**src/rtl/pb_debounce.sv**
```systemverilog
// Push-button conditioner: per-channel 2-flop synchroniser, bounce filter FSM,
// debounced level plus press/release pulses. PB_DEBOUNCE_RELEASE_PULSE_EN enables released.

module pb_debounce_ch #(
  parameter int DB_CYCLES = 1000,
  parameter int CW        = $clog2(DB_CYCLES + 1)
) (
  input  logic clk,
  input  logic rst,
  input  logic btn_in,
  output logic level,
  output logic pressed,
  output logic released
);
  typedef enum logic [1:0] {S_LOW, S_RISE, S_HIGH, S_FALL} state_t;

  localparam logic [CW-1:0] CNT_LAST = CW'(DB_CYCLES - 1);
  localparam logic [CW-1:0] CNT_MAX  = '1;
  localparam logic [CW-1:0] CNT_ONE  = CW'(1);

  logic [1:0]    sync_q, sync_d;
  state_t        state_q, state_d;
  logic [CW-1:0] cnt_q, cnt_d, cnt_inc;
  logic          level_q, level_d;
  logic          pressed_q, pressed_d;
  logic          sync;

  assign sync    = sync_q[1];
  assign cnt_inc = (cnt_q == CNT_MAX) ? cnt_q : cnt_q + 1'b1;
  assign sync_d  = {sync_q[0], btn_in};

`ifdef PB_DEBOUNCE_RELEASE_PULSE_EN
  logic released_q, released_d;
`endif

  always_comb begin
    state_d   = state_q;
    cnt_d     = cnt_q;
    level_d   = level_q;
    pressed_d = 1'b0;
`ifdef PB_DEBOUNCE_RELEASE_PULSE_EN
    released_d = 1'b0;
`endif
    case (state_q)
      S_LOW: if (sync) begin
        state_d = S_RISE;
        cnt_d   = CNT_ONE;
      end
      S_RISE: begin
        if (!sync) begin
          state_d = S_LOW;
          cnt_d   = '0;
        end else if (cnt_q == CNT_LAST) begin
          state_d   = S_HIGH;
          level_d   = 1'b1;
          pressed_d = 1'b1;
          cnt_d     = '0;
        end else begin
          cnt_d = cnt_inc;
        end
      end
      S_HIGH: if (!sync) begin
        state_d = S_FALL;
        cnt_d   = CNT_ONE;
      end
      S_FALL: begin
        if (sync) begin
          state_d = S_HIGH;
          cnt_d   = '0;
        end else if (cnt_q == CNT_LAST) begin
          // level falls on the same edge whether or not the pulse is built
          state_d = S_LOW;
          level_d = 1'b0;
          cnt_d   = '0;
`ifdef PB_DEBOUNCE_RELEASE_PULSE_EN
          released_d = 1'b1;
`endif
        end else begin
          cnt_d = cnt_inc;
        end
      end
      default: begin
        state_d = S_LOW;
        cnt_d   = '0;
        level_d = 1'b0;
      end
    endcase
  end

  always_ff @(posedge clk or posedge rst) begin
    if (rst) begin
      sync_q    <= '0;
      state_q   <= S_LOW;
      cnt_q     <= '0;
      level_q   <= 1'b0;
      pressed_q <= 1'b0;
    end else begin
      sync_q    <= sync_d;
      state_q   <= state_d;
      cnt_q     <= cnt_d;
      level_q   <= level_d;
      pressed_q <= pressed_d;
    end
  end

`ifdef PB_DEBOUNCE_RELEASE_PULSE_EN
  always_ff @(posedge clk or posedge rst) begin
    if (rst) released_q <= 1'b0;
    else     released_q <= released_d;
  end
  assign released = released_q;
`else
  assign released = 1'b0;
`endif

  assign level   = level_q;
  assign pressed = pressed_q;
endmodule

module pb_debounce #(
  parameter int N         = 2,
  parameter int DB_CYCLES = 1000
) (
  input  logic         clk,
  input  logic         rst,
  input  logic [N-1:0] btn_in,
  output logic [N-1:0] btn_level,
  output logic [N-1:0] pressed,
  output logic [N-1:0] released
);
  for (genvar g = 0; g < N; g++) begin : g_ch
    pb_debounce_ch #(.DB_CYCLES(DB_CYCLES)) u_ch (
      .clk      (clk),
      .rst      (rst),
      .btn_in   (btn_in[g]),
      .level    (btn_level[g]),
      .pressed  (pressed[g]),
      .released (released[g])
    );
  end
endmodule

```
**config.mk**
```make
export PLATFORM = ihp-sg13g2
export DESIGN_NAME = pb_debounce
export DESIGN_NICKNAME = d
export VERILOG_FILES = /design/src/rtl/pb_debounce.sv
export SDC_FILE = /design/constraint.sdc
export NUM_CORES = 1
export LEC_CHECK = 0
export BUFFER_PORTS_ARGS = -buffer_cell sg13g2_buf_2
export CAP_MARGIN = 20
export CORE_UTILIZATION = 64
export CTS_CLUSTER_DIAMETER = 60
export CTS_CLUSTER_SIZE = 5
export DETAILED_ROUTE_END_ITERATION = 10
export GPL_TIMING_DRIVEN = 0
export PLACE_DENSITY_LB_ADDON = 0.05
export SYNTH_ARGS = -nofsm -noshare
export SYNTH_HDL_FRONTEND = slang
export SYNTH_SLANG_ARGS = --single-unit
```
**constraint.sdc**
```tcl
create_clock -name clk -period 2.36 [get_ports clk]
set_input_delay 0.472 -clock clk [delete_from_list [all_inputs] [get_ports clk]]
set_output_delay 0.472 -clock clk [all_outputs]
set_load 0.02 [all_outputs]
```
; Yosys cells after proc, flatten, opt, wreduce, memory -nomap -nowiden
; Index checks and enable logic that the tools add are counted.
[classes]
add_sub_neg = 2
n_eq_ne = 26
mux = 44
n_reduce_logical = 10
[ops]
columns = cell, count
row1 = 10-bit two-way mux, 12
row2 = 10-bit one-hot mux with 4 select lines, 2
row3 = "10-bit equality test, second input constant", 4
row4 = 2-bit two-way mux, 12
row5 = "10-bit by 1-bit adder with 10-bit output, second input constant", 2
row6 = "2-bit by 1-bit != test with 1-bit output, second input constant", 8
row7 = 2-bit one-hot mux with 4 select lines, 2
row8 = 1-bit two-way mux, 14
row9 = 5-bit AND reduction, 2
row10 = "2-bit equality test, second input constant", 4
row11 = "2-bit != test, second input constant", 4
row12 = 4-bit AND reduction, 2
row13 = "3-bit by 1-bit != test with 1-bit output, second input constant", 2
row14 = "3-bit != test, second input constant", 2
row15 = "2-bit by 1-bit equality test with 1-bit output, second input constant", 2
row16 = 2-bit logical NOT, 2
row17 = 1-bit one-hot mux with 2 select lines, 2
row18 = 2-bit AND reduction, 2
row19 = 2-bit nonzero test, 2
[word_totals]
regBits = 32
inputBits = 4
output_inout_bits = 6

; Depth between registers and ports, before layout
; Gate-level depths: netlist of run 1.
[logic_depth]
depth_word = 5
mapped_depth = 5

; By module
; A second synthesis of run 1 with hierarchy kept.
[unflattened]
hier_cells = 190
area_unflattened_um2 = 2949.9
[modules_own_cells]
columns = module, instances, cells_per_inst, area_per_inst_um2, seq_area_each_um2
row1 = pb_debounce_ch, 2, 95, 1475.0, 783.8

; Worst setup path before layout of run 1
; OpenSTA, ideal clock, no wires.
[synth_timing]
path_kind = flip-flop to flip-flop
start = register g_ch[1].u_ch.cnt_q[3]
end = register g_ch[1].u_ch.cnt_q[3]
setup_time_ns = 0.128
arrival_ns = 0.875
required_time_ns = 2.232
setup_slack_ns = 1.358
path_stages_with_launch = 5
synth_period_minus_slack_ns = 1.002
cell_sequence = dfrbpq_1 > nand4_1 > nor3_2 > nor3_1 > o21ai_1
[synth_via]
elab_chain_cells = 5
word_cells_on_any_way = 8
cone_classes = 1 x add/sub / 2 x eq/ne / 5 x mux
[synth_rtl]
columns = element, line
row1 = "start, declared", 23  ; logic [CW-1:0] cnt_q, cnt_d, cnt_inc;
row2 = "start signal, assigned", 100  ; cnt_q <= cnt_d;
row3 = 10-bit by 1-bit adder with 10-bit output / 10-bit equality test (equally long branches), 29  ; assign cnt_inc = (cnt_q == CNT_MAX) ? cnt_q : cnt_q + 1'b1;
row4 = 10-bit two-way mux, 29
row5 = 10-bit two-way mux (*), "53, 70"
row6 = "10-bit two-way mux, on equally long branches", "67, 50"
row7 = 10-bit one-hot mux with 4 select lines (*), 44  ; case (state_q)
; Mark *: on every way between the ends. The rest lies on a longest branch, timed or not.
; A chain may end at the register's enable or synchronous reset.

; Worst setup path after layout of run 1
[layout_timing]
start = register g_ch[1].u_ch.state_q[0]
end = register g_ch[1].u_ch.cnt_q[7]
[layout_via]
elab_chain_cells = 3
word_cells_on_any_way = 8
cone_classes = 5 x eq/ne / 1 x mux / 2 x reduce/logical
[layout_rtl]
columns = element, line
row1 = "start, declared", 22  ; state_t state_q, state_d;
row2 = "start signal, assigned", 99  ; state_q <= state_d;
row3 = 2-bit equality test / 2-bit logical NOT (equally long branches), 44
row4 = 2-bit != test (no line) / 2-bit by 1-bit != test with 1-bit output (equally long branches), -
row5 = 2-bit AND reduction (no line), -
; Several ways; a longest one is shown, not always the timed one.

==> results of run 1 <==
[synthesized netlist by cell type (all sizes together) (2+ instances only)]
master and instances:
nand4 7, and2 7, nand3 14, a21o 2, nand2b 3, or4 2
a221oi 8, nor2 21, nor3 11, o21ai 23, buf 8, xnor2 2
a21oi 16, inv 19, nor4 2, dfrbpq 32, nand3b 3, nand2 12
a22oi 3, and4 3, nor2b 3
[critical path, stage by stage (launching register included)]
cell and delay (ps):
dfrbpq_1 170, buf_2 70, buf_1 150, inv_1 140
nor2_2 80, buf_1 180, nand2_1 190, a221oi_1 190
[registers in the layout, summed over array words and instances (netlist names)]
register and cells:
g_ch.u_ch.state_q 4, g_ch.u_ch.sync_q 4, g_ch.u_ch.level 2, g_ch.u_ch.pressed 2, g_ch.u_ch.cnt_q 20
[worst max-delay path by stage]
stage	startpoint	end	slack [ps]	depth (start not counted)
after global placement	rst	g_ch[1].u_ch.cnt_q[3]$_DFFE_PP0P_	890	2
final	g_ch[1].u_ch.state_q[0]$_DFFE_PP0P_	g_ch[1].u_ch.cnt_q[7]$_DFFE_PP0P_	1060	7
after CTS	g_ch[1].u_ch.state_q[0]$_DFFE_PP0P_	g_ch[1].u_ch.cnt_q[7]$_DFFE_PP0P_	1050	7
after detailed placement	g_ch[1].u_ch.state_q[0]$_DFFE_PP0P_	g_ch[1].u_ch.cnt_q[7]$_DFFE_PP0P_	1080	7
after floorplan	rst	g_ch[0].u_ch.cnt_q[0]$_DFFE_PP0P_	1130	1
after global routing	g_ch[1].u_ch.state_q[0]$_DFFE_PP0P_	g_ch[1].u_ch.cnt_q[7]$_DFFE_PP0P_	880	7
[layout make-up]
cell class                      count  share of cell area [%]
Sequential cell                    32                    45.8
Multi-Input combinational cell    145                    41.6
Clock buffer                        9                    3.82
Timing Repair Buffer               15                    3.55
Inverter                           19                    3.02
Buffer                              8                    1.75
Tie cell                            2                   0.424
[cells by family after synthesis]
kind of cell / after synthesis / share of synthesized area [%]
AO/OA/AOI/OAI: 52 / 16.7
XOR/XNOR: 3 / 1.38
buffers and inverters: 27 / 5.17
flip-flops: 32 / 49.6
other: 1 / 0.230
AND/OR/NAND/NOR: 90 / 26.9
[layer usage]
layer / vias up / routed length (µm)
Metal1: 802 / -
Metal2: 697 / 2670
Metal3: 52 / 2300
Metal4: 6 / 278
Metal5: - / 20
[power groups by stage]
stage	clock, mW	combinational, mW	sequential [mW]
CTS	0.266	0.0440	0.756
floorplan	0	0.0315	0.762
global route	0.287	0.0505	0.758
detailed placement	0	0.0437	0.764
global placement	0	0.0387	0.764
finish	0.258	0.0447	0.757
[per-stage QoR]
stage	std cells	worst slack, ps
2_1_floorplan	206	1130
3_3_place_gp	213	888
3_5_place_dp	221	1080
4_1_cts	230	1050
5_1_grt	230	881
6_report	230	1060
==> out/metrics.csv, run 1 <==
metric,value,unit
HP Class,flop to flop,
reg2reg start,g_ch[1].u_ch.state_q[0]$_DFFE_PP0P_,
global-route usage over all layers,7.42,%
CTS tree,built,
WS Path Type,flop to flop,
share of cells above drive strength 1,9.57,%
crit start category,flop,
post-route ant nets,0,
vias in the first global route,1570,
TritonCTS buffer count,9,
Post-Syn Area,3160,µm²
Syn. warnings,1,
root buffer cell,buf_4,
drt total wl,5270,µm
"Clk pin slew, worst setup/hold paths",40,ps
register area,1570,µm²
multi-input logic area,1420,µm²
Slew headroom,86.3,%
Area Overhead vs Synth,8.21,%
fin crit share,55.1,%
top post-synthesis cells by area,"dfrbpq_1 (50%), o21ai_1 (6.6%), a21oi_1 (4.6%), nor2_1 (4.4%), nand3_1 (4.0%)",
Worst-Skew Late Latency,220,ps
first-pass GRT wire length,8970,µm
ant diodes,0,
combinational power share,4.2,%
clock sink total,32,
# fillers,228,
die width,105,µm
R2R Path End,g_ch[1].u_ch.cnt_q[7]$_DFFE_PP0P_,
GR Util Metal2,19.2,%
Yosys reg bits,32,
final net count,236,
post-synth top area cell,dfrbpq_1,
# hold bufs at CTS,0,
sw frac,15.2,%
largest net degree at the start of global routing,9,
Hold Fails Final Rpt,0,
Post-DP HPWL,3910,µm
DRC,0,
DR vias/cell,6.77,
final instance area,3420,µm²
max cap viols,0,
library cells used by synthesis,28,
fin. max-slew vios,0,
RSZ-0062 raised after global routing,false,
Hold Slack,194,ps
Sum Neg Setup Slack,0,ps
total power,1.06,mW
Boundary Pins,10,
syn_area_per_cell,15.4,µm²
Synth top area share,49.6,%
Clk pwr share,24.4,%
initial core utilization,66.7,%
Metal3 Use GR,11.2,%
r2r setup slk,1060,ps
"most common cell after layout, fill and taps aside",dfrbpq_1,
Switch Pwr,161,µW
Crit path arrival time,1380,ps
PortBufs,7,
"Seq/Total Area, Yosys",49.6,%
Worst-Margin Slew,343,ps
GPL Wtd Cong,0.473,
Initial DRC Count,125,
Main synth FF type,dfrbpq_1,
final core utilization,72.2,%
WL/cell,22.9,µm
endpoints failing setup,0,
Tmin final,1300,ps
CTS H-tree depth,3,
reg2reg path depth,7,
GR Overflow Total,0,
CTS Buffer Depth,2,
num rows,18,
max-fanout violation count,0,
Post-Synthesis Cells,205,
Sequential Power Share,71.4,%
crit path max fanout,8,
Max rail drop VDD,0.00202,V
Crit path required time,2440,ps
full die area,11100,µm²
Power per Cell Area,310,nW/µm²
drt pass-1 iters,4,
initial antenna violation count,0,
hold path depth,0,
post-CTS setup buffers,0,
# Taps,0,
core box area,4740,µm²
status,"complete, no violations",
GR Util Metal4,0.267,%
via count,1557,
Placement Cell Area,3290,µm²
Crit. End Element,flop,
clk_skew,3.92,ps
Leak Pwr,94.7,nW
hold_sp,g_ch[1].u_ch.sync_q[0]$_DFF_PP0_,
P_int,899,µW
cts repair resizes,0,
most frequent cells in the layout,"dfrbpq_1 (32), o21ai_1 (23), inv_1 (19), nor2_1 (19), a21oi_1 (16)",
top achievable clock speed,770,MHz
busiest grt layer,Metal2,
hold endpoint,g_ch[1].u_ch.sync_q[1]$_DFF_PP0_,
Die Y,105,µm
(Power assumes the default switching activity.)
==> run 2, diff against run 1 <==
--- a/config.mk
+++ b/config.mk
@@ -7,7 +7,7 @@
 export LEC_CHECK = 0
 export BUFFER_PORTS_ARGS = -buffer_cell sg13g2_buf_2
 export CAP_MARGIN = 20
-export CORE_UTILIZATION = 64
+export CORE_UTILIZATION = 60
 export CTS_CLUSTER_DIAMETER = 60
 export CTS_CLUSTER_SIZE = 5
 export DETAILED_ROUTE_END_ITERATION = 10
==> constraint.sdc (replaced) <==
create_clock -name clk -period 1.26 [get_ports clk]
set_input_delay 0.252 -clock clk [delete_from_list [all_inputs] [get_ports clk]]
set_output_delay 0.252 -clock clk [all_outputs]
set_load 0.02 [all_outputs]
==> run 2 against run 1 <==
  * Global-route usage grew 0.14 points
  * Non-clock buffer count is 15 higher
  * Via count rose by 7.0%
  * Critical path depth shrank 2
  * Clock skew decreased by 0.52 ps
  * Critical endpoint is now g_ch[0].u_ch.cnt_q[8]$_DFFE_PP0P_
  * Largest cell class unchanged
  * Highest routed layer is now Metal4
==> out/metrics.csv, run 2 (same netlist as run 1, synthesis figures left out) <==
metric,value,unit
crit-path cells,"nand3_1, buf_1, or4_1, a21oi_1, a221oi_1",
Sum Neg Setup Slack,0,ps
Boundary Pins,10,
clk_skew,3.39,ps
Worst-Margin Slew,283,ps
DR vias/cell,6.80,
fin. max-slew vios,0,
"Buf+Inv Stages, Crit Path",1,
post-route ant nets,0,
reg2reg start,g_ch[0].u_ch.cnt_q[0]$_DFFE_PP0P_,
hold_sp,btn_in[0],
largest net degree at the start of global routing,9,
Worst-Skew Late Latency,220,ps
Critical Path Max Stage Delay,280,ps
HP Class,primary input to flop,
Crit path max-delay family,simple AND/OR/NAND/NOR gates,
Worst path slowest cell,or4_1,
Metal2 WL,2900,µm
DRC,0,
Initial DRC Count,88,
Tmin final,1230,ps
Die Y,108,µm
share of cells above drive strength 1,12.7,%
via count,1666,
final net count,251,
initial antenna violation count,0,
core box area,4900,µm²
Placement Cell Area,3290,µm²
CTS H-tree depth,3,
CTS Buffer Depth,2,
top achievable clock speed,814,MHz
initial core utilization,64.5,%
Metal3 routed WL,2500,µm
CTS tree,built,
Largest regs,"g_ch.u_ch.cnt_q: 20 flops, g_ch.u_ch.state_q: 4 flops, g_ch.u_ch.sync_q: 4 flops",
most frequent cells in the layout,"dfrbpq_1 (32), buf_1 (24), o21ai_1 (23)",
drt total wl,5840,µm
"Clk pin slew, worst setup/hold paths",40,ps
"most common cell after layout, fill and taps aside",dfrbpq_1,
fin crit share,97.6,%
vias in the first global route,1551,
WL Metal4,437,µm
crit start category,flop,
top sig layer,Metal4,
Hold Fails Final Rpt,0,
first-pass GRT wire length,9370,µm
max cap viols,0,
Crit. End Element,flop,
die width,108,µm
global-route usage over all layers,7.56,%
Leak Pwr,98.5,nW
Max rail drop VDD,0.00661,V
num rows,18,
# fillers,237,
GPL Wtd Cong,0.472,
TritonCTS buffer count,9,
endpoints failing setup,0,
Crit path arrival time,1320,ps
Slew headroom,88.7,%
Post-DP HPWL,4250,µm
Crit path required time,1350,ps
max-fanout violation count,0,
PortBufs,7,
root buffer cell,buf_4,
Power per Cell Area,558,nW/µm²
WS Path Type,flop to flop,
final instance area,3570,µm²
max reg flops,20,
Area Overhead vs Synth,12.8,%
WL/cell,23.8,µm
status,"complete, no violations",
drt pass-1 iters,4,
clock sink total,32,
"Most flops, register",g_ch.u_ch.cnt_q,
# Taps,0,
ant diodes,0,
crit path max fanout,8,
Setup crit start,g_ch[0].u_ch.cnt_q[0]$_DFFE_PP0P_,
full die area,11600,µm²
final core utilization,72.8,%
GR Overflow Total,0,
run 2: report_power, final:
group	internal [mW]	switching (mW)
Combinational	0.0283	0.0611
Clock	0.260	0.220
Sequential	1.40	0.0234
run 2: repair_timing:
item,CTS,global route
pin swaps,0,6
endpoints found under the setup margin,3,15
hold buffers,0,0
hold endpoints to repair,0,0
setup buffers,0,15
gates resized for setup,2,3
run 2: path summary, 6_finish.rpt:
kind,to,slack (ps),cells past startpoint
max,g_ch[0].u_ch.cnt_q[8]$_DFFE_PP0P_,30,5
min,g_ch[0].u_ch.sync_q[0]$_DFF_PP0_,120,1
max reg2reg,g_ch[0].u_ch.cnt_q[8]$_DFFE_PP0P_,30,5
min reg2reg,g_ch[0].u_ch.sync_q[1]$_DFF_PP0_,200,0
max in group asynchronous,g_ch[0].u_ch.cnt_q[1]$_DFFE_PP0P_,560,4
min in group asynchronous,g_ch[0].u_ch.state_q[1]$_DFFE_PP0P_,390,3
run 2: layout make-up:
cell class | count | area, µm² | area share [%]
tie cells | 2 | 14.5 | 0.407
repair buffers | 30 | 258 | 7.23
flip-flops and latches | 32 | 1570 | 44.0
clock buffers | 9 | 131 | 3.66
multi-input cells | 145 | 1430 | 40.1
inverters | 19 | 105 | 2.95
plain buffers | 8 | 59.9 | 1.68
run 2: worst register-to-register path, stage by stage, from the launching register on:
cell	delay, ps
dfrbpq_1	270
nand3_1	200
buf_1	120
or4_1	280
a21oi_1	160
a221oi_1	80
run 2: per-layer routing:
metal	vias to the layer above	global-route usage, %
Metal4	0	0.298
Metal5	-	0
Metal1	833	-
Metal2	749	19.6
Metal3	84	11.4
run 2: through the flow:
stage                     worst slack, ps  power [mW]  instances  hold slack, ps
final                                30.8        1.99        245             120
after global routing                -62.5        2.05        245            97.8
after CTS                            3.76        1.99        230             115
after detailed placement            -77.1        1.52        221             186
after global placement              -2.10        1.50        213             185
after floorplan                       246        1.49        206             184
==> run 3, diff against run 2 <==
--- a/config.mk
+++ b/config.mk
@@ -7,12 +7,14 @@
 export LEC_CHECK = 0
 export BUFFER_PORTS_ARGS = -buffer_cell sg13g2_buf_2
 export CAP_MARGIN = 20
-export CORE_UTILIZATION = 60
+export CORE_UTILIZATION = 61
+export CTS_BUF_LIST = sg13g2_buf_4
 export CTS_CLUSTER_DIAMETER = 60
 export CTS_CLUSTER_SIZE = 5
 export DETAILED_ROUTE_END_ITERATION = 10
 export GPL_TIMING_DRIVEN = 0
 export PLACE_DENSITY_LB_ADDON = 0.05
+export SKIP_LAST_GASP = 1
 export SYNTH_ARGS = -nofsm -noshare
 export SYNTH_HDL_FRONTEND = slang
 export SYNTH_SLANG_ARGS = --single-unit
==> run 3 against run 2 <==
  * Utilization decreased by 0.37 points
  * Maximum frequency rose by 3.4%
  * Worst hold slack better by 2.6 ps
  * Setup slack improved by 41 ps
==> out/metrics.csv, run 3 (same netlist as run 1, synthesis figures left out) <==
metric,value,unit
Tmin final,1190,ps
CTS Buffer Depth,2,
WL/cell,22.0,µm
fin crit share,94.3,%
clock sink total,32,
Sum Neg Setup Slack,0,ps
final instance area,3520,µm²
# Taps,0,
global-route usage over all layers,6.84,%
status,"complete, no violations",
Area Overhead vs Synth,11.5,%
Largest regs,"g_ch.u_ch.cnt_q: 20 flops, g_ch.u_ch.state_q: 4 flops, g_ch.u_ch.sync_q: 4 flops",
DR vias/cell,6.76,
WL Metal4,247,µm
Critical Path Max Stage Delay,230,ps
Post-DP HPWL,3770,µm
max-fanout violation count,0,
share of cells above drive strength 1,11.2,%
Hold Slack,123,ps
most frequent cells in the layout,"dfrbpq_1 (32), buf_1 (24), o21ai_1 (23)",
post-route ant nets,0,
full die area,11400,µm²
root buffer cell,buf_4,
core box area,4870,µm²
DRC,0,
"most used cell, CP",nand3_1,
initial antenna violation count,0,
Worst path slowest cell,dfrbpq_1,
HP Class,primary input to flop,
clk_skew,7.54,ps
GPL Wtd Cong,0.475,
fin. max-slew vios,0,
endpoints failing setup,0,
crit start category,flop,
Crit path required time,1330,ps
Max rail drop VDD,0.00601,V
placed insts,221,
TritonCTS buffer count,9,
crit-path cells,"nand3_1, buf_4, nor4_2, nand3_1, a221oi_1",
max reg flops,20,
first-pass GRT wire length,8730,µm
Metal2 WL,2670,µm
Metal3 routed WL,2380,µm
vias in the first global route,1544,
Initial DRC Count,121,
PortBufs,7,
GR Overflow Total,0,
Crit. End Element,flop,
Placement Cell Area,3290,µm²
drt pass-1 iters,4,
drt total wl,5320,µm
"Clk pin slew, worst setup/hold paths",40,ps
Non-Filler Instances,242,
top achievable clock speed,841,MHz
"most common cell after layout, fill and taps aside",dfrbpq_1,
final core utilization,72.4,%
top sig layer,Metal5,
Hold Fails Final Rpt,0,
largest net degree at the start of global routing,9,
Slew headroom,88.7,%
Setup Slack @ Placement,-41.6,ps
via count,1635,
max cap viols,0,
WS Path Type,flop to flop,
Worst-Margin Slew,284,ps
crit path max fanout,5,
Leak Pwr,97.7,nW
"Buf+Inv Stages, Crit Path",1,
Power per Cell Area,566,nW/µm²
Worst-Skew Late Latency,220,ps
"Most flops, register",g_ch.u_ch.cnt_q,
CTS tree,built,
die width,107,µm
CTS H-tree depth,3,
final net count,248,
Die Y,107,µm
total power,2.00,mW
Crit path arrival time,1260,ps
ant diodes,0,
final setup slack of the worst path,71.6,ps
initial core utilization,65.0,%
Crit path max-delay family,simple AND/OR/NAND/NOR gates,
Boundary Pins,10,
num rows,18,
-- run 3: changes by cell type in the layout (fill, tap and decap cells not counted), sizes merged --
cell | previous run | this run
buf | 47 | 44
-- run 3: power by group --
group	switching [mW]	internal [mW]
combinational	0.0583	0.0275
clock	0.231	0.261
sequential	0.0208	1.40
total	0.310	1.68
-- run 3: metal layers --
layer   global-route usage [%]  up-vias
Metal5                       0        -
Metal4                       0        4
Metal3                    11.2       66
Metal2                    16.8      741
Metal1                       -      824
-- run 3: repair_timing --
item	CTS	global route
setup buffers	0	12
gates resized for setup	2	1
gates cloned	0	0
hold buffers	0	0
setup endpoints to repair	2	13
pin swaps	0	8
-- run 3: area by class of cell --
class,count,area [µm²]
Tie cell,2,14.5
Timing Repair Buffer,27,220
Inverter,19,105
Sequential cell,32,1570
Clock buffer,9,131
Buffer,8,59.9
Fill cell,238,1340
Multi-Input combinational cell,145,1430
-- run 3: worst register-to-register path, delay by kind of cell (launching register included) --
kind                   cells  stage delay [ps]
and+or+nand+nor            3              510
AOI/OAI and AO/OA          1              180
DFF                        1              230
buffers and inverters      1              120
-- run 3: path summary, 6_finish.rpt --
path | slack (ps) | start | to | depth (start not counted)
max in group asynchronous | 330 | rst | g_ch[1].u_ch.level$_DFFE_PP0P_ | 5
min reg2reg | 200 | g_ch[1].u_ch.sync_q[0]$_DFF_PP0_ | g_ch[1].u_ch.sync_q[1]$_DFF_PP0_ | 0
min in group asynchronous | 360 | rst | g_ch[0].u_ch.state_q[0]$_DFFE_PP0P_ | 3
max reg2reg | 70 | g_ch[0].u_ch.cnt_q[9]$_DFFE_PP0P_ | g_ch[0].u_ch.level$_DFFE_PP0P_ | 5
max | 70 | g_ch[0].u_ch.cnt_q[9]$_DFFE_PP0P_ | g_ch[0].u_ch.level$_DFFE_PP0P_ | 5
min | 120 | btn_in[0] | g_ch[0].u_ch.sync_q[0]$_DFF_PP0_ | 1
